## src/rtl/fetch_sequencer.sv

```systemverilog
// rtl/fetch_sequencer.sv - hands predicted PCs to fetch, sourcing lines from L0 or an L1I request
//
// Purpose:
//   Takes predicted PCs from the branch predictor. An L0 hit goes straight to
//   fetch on the next cycle. An L0 miss goes through IDLE -> REQ -> WAIT: one
//   line-aligned L1I request is issued, and the PC is delivered when its
//   response returns. A flush abandons all in-flight work. Any L1I request
//   that has been accepted but not yet answered is counted in a saturating
//   stale counter, so its late response is dropped.
//
// Ports:
//   clk_in, rst_N_in        clock, asynchronous active-low reset
//   flush_in                misprediction flush
//   bp_pc_valid/bp_pc       predicted PC offer
//   l0_hit                  L0 holds bp_pc's line (same cycle as bp_pc_valid)
//   bp_ready                offer accepted this cycle (combinational)
//   l1i_req_valid/addr      line request to L1I; l1i_req_ready accepts it
//   l1i_resp_valid          L1I line return, in request order
//   fetch_ready             fetch stage can take a PC
//   fetch_pc_valid/fetch_pc/fetch_src_l1i  registered PC handed to fetch
//   busy                    miss in progress or stale responses outstanding

module fetch_sequencer #(
    parameter int CACHE_LINE_WIDTH = 64,
    parameter int STALE_CNT_W      = 2
) (
    input  logic        clk_in,
    input  logic        rst_N_in,
    input  logic        flush_in,
    input  logic        bp_pc_valid,
    input  logic [63:0] bp_pc,
    input  logic        l0_hit,
    output logic        bp_ready,
    output logic        l1i_req_valid,
    output logic [63:0] l1i_req_addr,
    input  logic        l1i_req_ready,
    input  logic        l1i_resp_valid,
    input  logic        fetch_ready,
    output logic        fetch_pc_valid,
    output logic [63:0] fetch_pc,
    output logic        fetch_src_l1i,
    output logic        busy
);

    localparam int                     LINE_OFF_W = $clog2(CACHE_LINE_WIDTH);
    localparam logic [63:0]            LINE_MASK  = ~((64'd1 << LINE_OFF_W) - 64'd1);
    localparam logic [STALE_CNT_W-1:0] STALE_MAX  = '1;
    localparam logic [STALE_CNT_W-1:0] STALE_ONE  = STALE_CNT_W'(1);

    typedef enum logic [1:0] {
        IDLE = 2'd0,
        REQ  = 2'd1,
        WAIT = 2'd2
    } state_t;

    state_t                 state;
    logic [STALE_CNT_W-1:0] stale_cnt;
    logic [63:0]            miss_pc;

    logic                   out_free;
    logic                   accept_hit;
    logic                   accept_miss;
    logic                   live_resp;
    logic                   stale_inc;
    logic                   stale_dec;
    logic [STALE_CNT_W-1:0] stale_next;

    // The output slot can take a new PC if it is empty or is being consumed now.
    assign out_free = !fetch_pc_valid || fetch_ready;

    // Qualify with rst_N_in so that no offer appears accepted while reset is held.
    assign bp_ready = rst_N_in && (state == IDLE) && !flush_in &&
                      (stale_cnt != STALE_MAX) && out_free;

    assign accept_hit  = bp_pc_valid && bp_ready && l0_hit;
    assign accept_miss = bp_pc_valid && bp_ready && !l0_hit;

    // A response belongs to the current miss only after every stale response
    // has drained.
    assign live_resp = l1i_resp_valid && (state == WAIT) && (stale_cnt == '0);

    // A flush orphans the outstanding request when L1I has it or is taking it
    // this cycle. The exception is when that request's own response arrives
    // in the flush cycle: the request then leaves nothing behind.
    assign stale_inc = flush_in &&
                       ((state == WAIT) || ((state == REQ) && l1i_req_ready)) &&
                       !live_resp;

    // Any response seen while stale responses are pending is one of them.
    assign stale_dec = l1i_resp_valid && (stale_cnt != '0);

    always_comb begin
        stale_next = stale_cnt;
        if (stale_inc && !stale_dec) begin
            if (stale_cnt != STALE_MAX) begin
                stale_next = stale_cnt + STALE_ONE;
            end
        end else if (stale_dec && !stale_inc) begin
            stale_next = stale_cnt - STALE_ONE;
        end
    end

    assign l1i_req_addr = miss_pc & LINE_MASK;
    assign busy         = (state != IDLE) || (stale_cnt != '0);

    always_ff @(posedge clk_in or negedge rst_N_in) begin
        if (!rst_N_in) begin
            state          <= IDLE;
            stale_cnt      <= '0;
            miss_pc        <= '0;
            l1i_req_valid  <= 1'b0;
            fetch_pc_valid <= 1'b0;
            fetch_pc       <= '0;
            fetch_src_l1i  <= 1'b0;
        end else begin
            stale_cnt <= stale_next;

            if (flush_in) begin
                state          <= IDLE;
                l1i_req_valid  <= 1'b0;
                fetch_pc_valid <= 1'b0;
            end else begin
                // Output slot: a new delivery wins over consumption.
                if (accept_hit) begin
                    fetch_pc_valid <= 1'b1;
                    fetch_pc       <= bp_pc;
                    fetch_src_l1i  <= 1'b0;
                end else if (live_resp) begin
                    fetch_pc_valid <= 1'b1;
                    fetch_pc       <= miss_pc;
                    fetch_src_l1i  <= 1'b1;
                end else if (fetch_ready) begin
                    fetch_pc_valid <= 1'b0;
                end

                case (state)
                    IDLE: begin
                        if (accept_miss) begin
                            miss_pc       <= bp_pc;
                            l1i_req_valid <= 1'b1;
                            state         <= REQ;
                        end
                    end
                    REQ: begin
                        if (l1i_req_ready) begin
                            l1i_req_valid <= 1'b0;
                            state         <= WAIT;
                        end
                    end
                    WAIT: begin
                        if (live_resp) begin
                            state <= IDLE;
                        end
                    end
                    default: begin
                        l1i_req_valid <= 1'b0;
                        state         <= IDLE;
                    end
                endcase
            end
        end
    end

endmodule
```

## config.mk

```make
export PLATFORM = ihp-sg13g2
export DESIGN_NAME = fetch_sequencer
export DESIGN_NICKNAME = d
export VERILOG_FILES = /design/src/rtl/fetch_sequencer.sv
export SDC_FILE = /design/constraint.sdc
export NUM_CORES = 1
export LEC_CHECK = 0
export BUFFER_PORTS_ARGS = -buffer_cell sg13g2_buf_4
export CORE_MARGIN = 18
export CORE_UTILIZATION = 48
export DETAILED_ROUTE_END_ITERATION = 10
export PLACE_DENSITY = 0.79
export SLEW_MARGIN = 20
export SYNTH_ARGS = -nofsm -noshare
export SYNTH_HDL_FRONTEND = slang
export SYNTH_SLANG_ARGS = --single-unit
```

## constraint.sdc

```tcl
create_clock -name clk_in -period 1.1 [get_ports clk_in]
set_input_delay 0.22 -clock clk_in [delete_from_list [all_inputs] [get_ports clk_in]]
set_output_delay 0.22 -clock clk_in [all_outputs]
set_load 0.02 [all_outputs]
```

== After elaboration in Yosys (flattened, before gate mapping) ==
Cells that the tools add are included.
Storage, ports and cells
  register bits after elaboration: 135
  input port bits: 72
  logic and storage cells: 74
Cells by class
  $add $sub $neg: 2
  equal/unequal tests: 8
  mux-type cells: 20
  bitwise logic cells: 1
  reductions and logical operators: 36
Operators by type and width (number)
  two-way mux 64 bit: 2
  logical AND 1 bit: 15
  two-way mux 2 bit: 7
  two-way mux 1 bit: 9
  inequality test 3 bit, second input constant: 3
  AND reduction 3 bit: 3
  nonzero test 2 bit: 4
  logical NOT 1 bit: 6
  case mux 2 bit (3 select lines): 1
  logical NOT 2 bit: 2
  inequality test 2 bit, second input constant: 2
  AND reduction 2 bit: 2
  nonzero test 4 bit: 1
  logical OR 1 bit: 3
  case mux 1 bit (3 select lines): 1
  adder 2 x 1 -> 2 bit, second input constant: 1
  == test 2 x 1 -> 1 bit, second input constant: 1
  == test 2 bit, second input constant: 1
  inequality test 2 x 1 -> 1 bit, second input constant: 1
  subtractor 2 x 1 -> 2 bit, second input constant: 1
  NOT 1 bit: 1

== Longest topological paths before layout ==
  depth after elaboration: 10
  mapped depth: 8
  gate-level depth less buffers: 4

== Worst setup path before layout ==
OpenSTA, ideal clock, no wires.
  path type: in2reg
  from: input port flush_in
  to: register miss_pc[25]
  setup time: 122 ps
  arrival time: 1088 ps
  required time: 978 ps
  slack: -109 ps
  stages: 8
  buffers on the path: 4
  cell sequence: buf_8 > nor2_2 > and4_2 > and3_1 > buf_8 > buf_16 > buf_8 > mux2_1
On the way
  cells in the longest elaborated chain, start to end: 7
  elaborated cells between the ends (all ways): 8
  classes of those cells: bitwise: 1; reduce/logical: 7
Ends and longest elaborated chain
  from (decl): line 29  | input logic flush_in,
  logical NOT 1 bit: line 72  | assign bp_ready = rst_N_in && (state == IDLE) && !flush_in &&
  logical AND 1 bit (2 in series): line 72
  logical AND 1 bit: line 73  | (stale_cnt != STALE_MAX) && out_free;
  via bp_ready: line 33  | output logic bp_ready,
  logical AND 1 bit (2 in series): line 76  | assign accept_miss = bp_pc_valid && bp_ready && !l0_hit;
  AND reduction 3 bit (no line)
  to (signal assigned): line 139  | miss_pc <= bp_pc;
  to (decl): line 58  | logic [63:0] miss_pc;
The timed path passes the listed nets, and every way through them passes these cells.
A chain may end at the register's enable or synchronous reset.

== Worst setup path in the final report ==
  from: register state[0]
  to: output port bp_ready
On the way
  cells in the longest elaborated chain, start to end: 5
Ends and longest elaborated chain
  from (decl): line 56  | state_t state;
  from (signal assigned): line 108  | state <= IDLE;
  from (signal assigned): line 119  | state <= IDLE;
  from (signal assigned): line 141  | state <= REQ;
  logical NOT 2 bit: line 72
  logical AND 1 bit (3 in series): line 72
  logical AND 1 bit: line 73
  to (decl): line 33
Every way passes these cells.

==> impl_metrics.py <==
metrics = {
    "outcome": {
        "status": "finished, violations left",
        "violations": "fanout limit, setup timing",
    },
    "cts": {
        "clk_path_buf_depth": 3,
        "cts_tree": "built",
        "cts_num_sinks": 135,
        "h-tree-depth": 5,
        "ctsHoldBuffers": 0,
        "clk_latency_ns": 0.37,
        "root_buffer": "buf_8",
        "clk_pin_slew_ns": 0.03,
        "numCtsBuffers": 49,
    },
    "placement": {
        "gp_congestion": 0.5655,
        "portBuffers": 198,
        "dpl_cell_area_um2": 14380,
        "dp_hpwl_um": 18780,
        "dpl_worst_slack_ns": -0.2818,
    },
    "flow_run": {
        "drv_cap": 0,
    },
    "sta": {
        "hold-worst-slack_ns": 0.04195,
        "slew-limit-headroom_pct": 90.57,
        "fmax_mhz": 791.8,
        "finalSetupViolCount": 130,
        "worst_pin_slew_ns": 0.2365,
        "rsz0062_at_grt": "yes",
        "slew_violations": 0,
        "fin_skew_ns": 0.009211,
        "hold_violations": 0,
        "fin_crit_ns": 1.263,
        "fin_crit_sh_pct": 114.8,
        "fanout_violations": 1,
        "setup_slack_ns": -0.1629,
    },
    "cells_and_area": {
        "area_delta_synth_final_pct": 46.47,
        "design_area_um2": 17190,
        "final_util_pct": 71.11,
        "nFillCells": 914,
        "fin_nets": 785,
        "antennaDiodeCount": 0,
        "drive_above_1_share_pct": 43.04,
    },
    "setup_path": {
        "critPathCaptureType": "output port",
        "crit_type": "reg2out",
        "r2r_start": "state[0]",
        "cp-start-kind": "flop",
        "worstReg2RegEnd": "miss_pc[5]",
        "r2r_slack_ns": -0.14,
        "cp.required_ns": 0.88,
        "crit_fanout": 2,
        "crit_arrival_ns": 1.04,
        "r2r.worst_path.cells": 7,
    },
    "global_routing": {
        "grt_pass1_vias": 4784,
        "track_usage_pct": 8.893,
        "antenna_found_initial": 0,
        "overflow": 0,
        "grt_max_degree": 17,
        "grt_pass1_wl_um": 36680,
    },
    "floorplan": {
        "core_um2": 24180,
        "num_rows": 41,
        "fp.dieH_um": 192.4,
        "ios": 205,
        "initial_core_util_pct": 48.55,
        "die_w_um": 192.4,
        "nWellTaps": 0,
        "dieArea_um2": 37010,
    },
    "drt": {
        "metal4_length_um": 423,
        "vias": 4207,
        "drt_iter0_markers": 225,
        "totalWireLength_um": 24860,
        "dr.pass1.iters": 4,
        "metal2Wirelength_um": 13440,
        "drc": 0,
        "wl_per_cell_um": 34.62,
        "wl_metal3_um": 10990,
        "drtAntennaViolNets": 0,
        "avgViaCountPerCell": 5.859,
    },
    "power": {
        "p_leak_uw": 0.6590,
        "vdd_drop_max_v": 0.01226,
        "powerDensity_nw_per_um2": 1180,
    },
    "synthesis": {
        "yosysMostFrequentCell": "mux2_1",
        "seq_area_frac_synth_pct": 56.35,
        "synthFlopType": "dfrbpq_1",
        "avgSynthCellArea_um2": 25.19,
        "synth_area_leaders": "dfrbpq_1, mux2_1, buf_1",
        "syn_area_um2": 11740,
        "ys_types": 28,
        "synth_warnings": 1,
        "synth-seq-cells": 135,
        "yosys.area.top_type": "dfrbpq_1",
        "netlist_instances": 466,
        "synth_top_area_share_pct": 56.35,
        "synth_common_cells": "mux2_1, dfrbpq_1, buf_1, buf_8, buf_4",
    },
    "min_path": {
        "holdPathStages": 2,
        "min_to": "miss_pc[48]",
        "worstHoldPathType": "in2reg",
        "hp-start": "bp_pc[48]",
    },
}
## cells by family (layout without fill, tap and decap cells)
logic type      after synthesis  count (layout)  synth area share (%)
flops                       135             135                 56.35
other cells                   1               6               0.06183
buf+inv                      99             346                 10.51
mux                         192             192                 29.68
compound gates                9               9                0.7568
simple gates                 30              30                 2.643
## cell type report
class / count / area [um^2] / share of cell area, %
clock inverter: 7 / 38.10 / 0.2216
multi-input combinational: 231 / 3901 / 22.69
tie: 6 / 43.55 / 0.2533
inverter: 5 / 27.22 / 0.1583
sequential: 135 / 6621 / 38.51
clock buffer: 49 / 1504 / 8.749
timing repair buffer: 285 / 5057 / 29.41
## state kept, by name, indices dropped and copies added, names as in the netlist
register and count:
fetch_pc 64, fetch_pc_valid 1, miss_pc 64, stale_cnt 2, fetch_src_l1i 1, l1i_req_valid 1
state 2
## worst max-delay path by stage
stage / end / slack (ns) / from / depth (start not counted)
2_1_floorplan: miss_pc[25] / -0.08 / flush_in / 8
3_3_place_gp: fetch_pc[55] / -0.25 / rst_N_in / 5
3_5_place_dp: fetch_pc[56] / -0.28 / rst_N_in / 5
4_1_cts: bp_ready / -0.19 / state[0] / 5
5_1_grt: bp_ready / -0.24 / state[0] / 5
6_report: bp_ready / -0.16 / state[0] / 5
## layout by cell type (no fill, tap or decap), types with 3 or more instances in the layout
cell type  count
buf_4        200
mux2_1       192
dfrbpq_1     131
buf_16        54
buf_8         38
buf_1         38
inv_1         12
tielo          6
nand3_1        4
dfrbpq_2       4
buf_2          4
nand3b_1       3
a21oi_1        3
o21ai_1        3
nand2b_1       3
## routing by layer
metal | vias to the layer above | part of all wire, % | GRT usage (%)
Metal5 | - | 0 | 0
Metal4 | 0 | 1.7 | 0.08459
Metal3 | 64 | 44 | 14.08
Metal2 | 1969 | 54 | 22.30
Metal1 | 2174 | - | -
## worst max-delay path: stages, from the launching register on
cell	delay (ns)
dfrbpq_2	0.19
nor2_2	0.08
and4_2	0.19
buf_8	0.08
buf_8	0.06
buf_8	0.07
## stage by stage
| step | cells | setup TNS (ns) | total power (uW) |
|---|---|---|---|
| floorplan | 471 | -3.951 | 11830 |
| global placement | 653 | -34.38 | 13940 |
| detailed placement | 653 | -38.63 | 14090 |
| CTS | 716 | -9.835 | 20360 |
| global route | 718 | -19.79 | 21020 |
| finish | 718 | -10.25 | 20290 |
## repair_timing
action                                  CTS  global route
resized for setup                        60            30
endpoints found under the setup margin  126           134
setup buffers                             7             2
pin swaps                                 5             2
## power by group
| part | switching, uW | internal, uW |
|---|---|---|
| registers | 747 | 8720 |
| logic | 1910 | 2800 |
| clock network | 1790 | 4320 |
(Power assumes the default switching activity.)
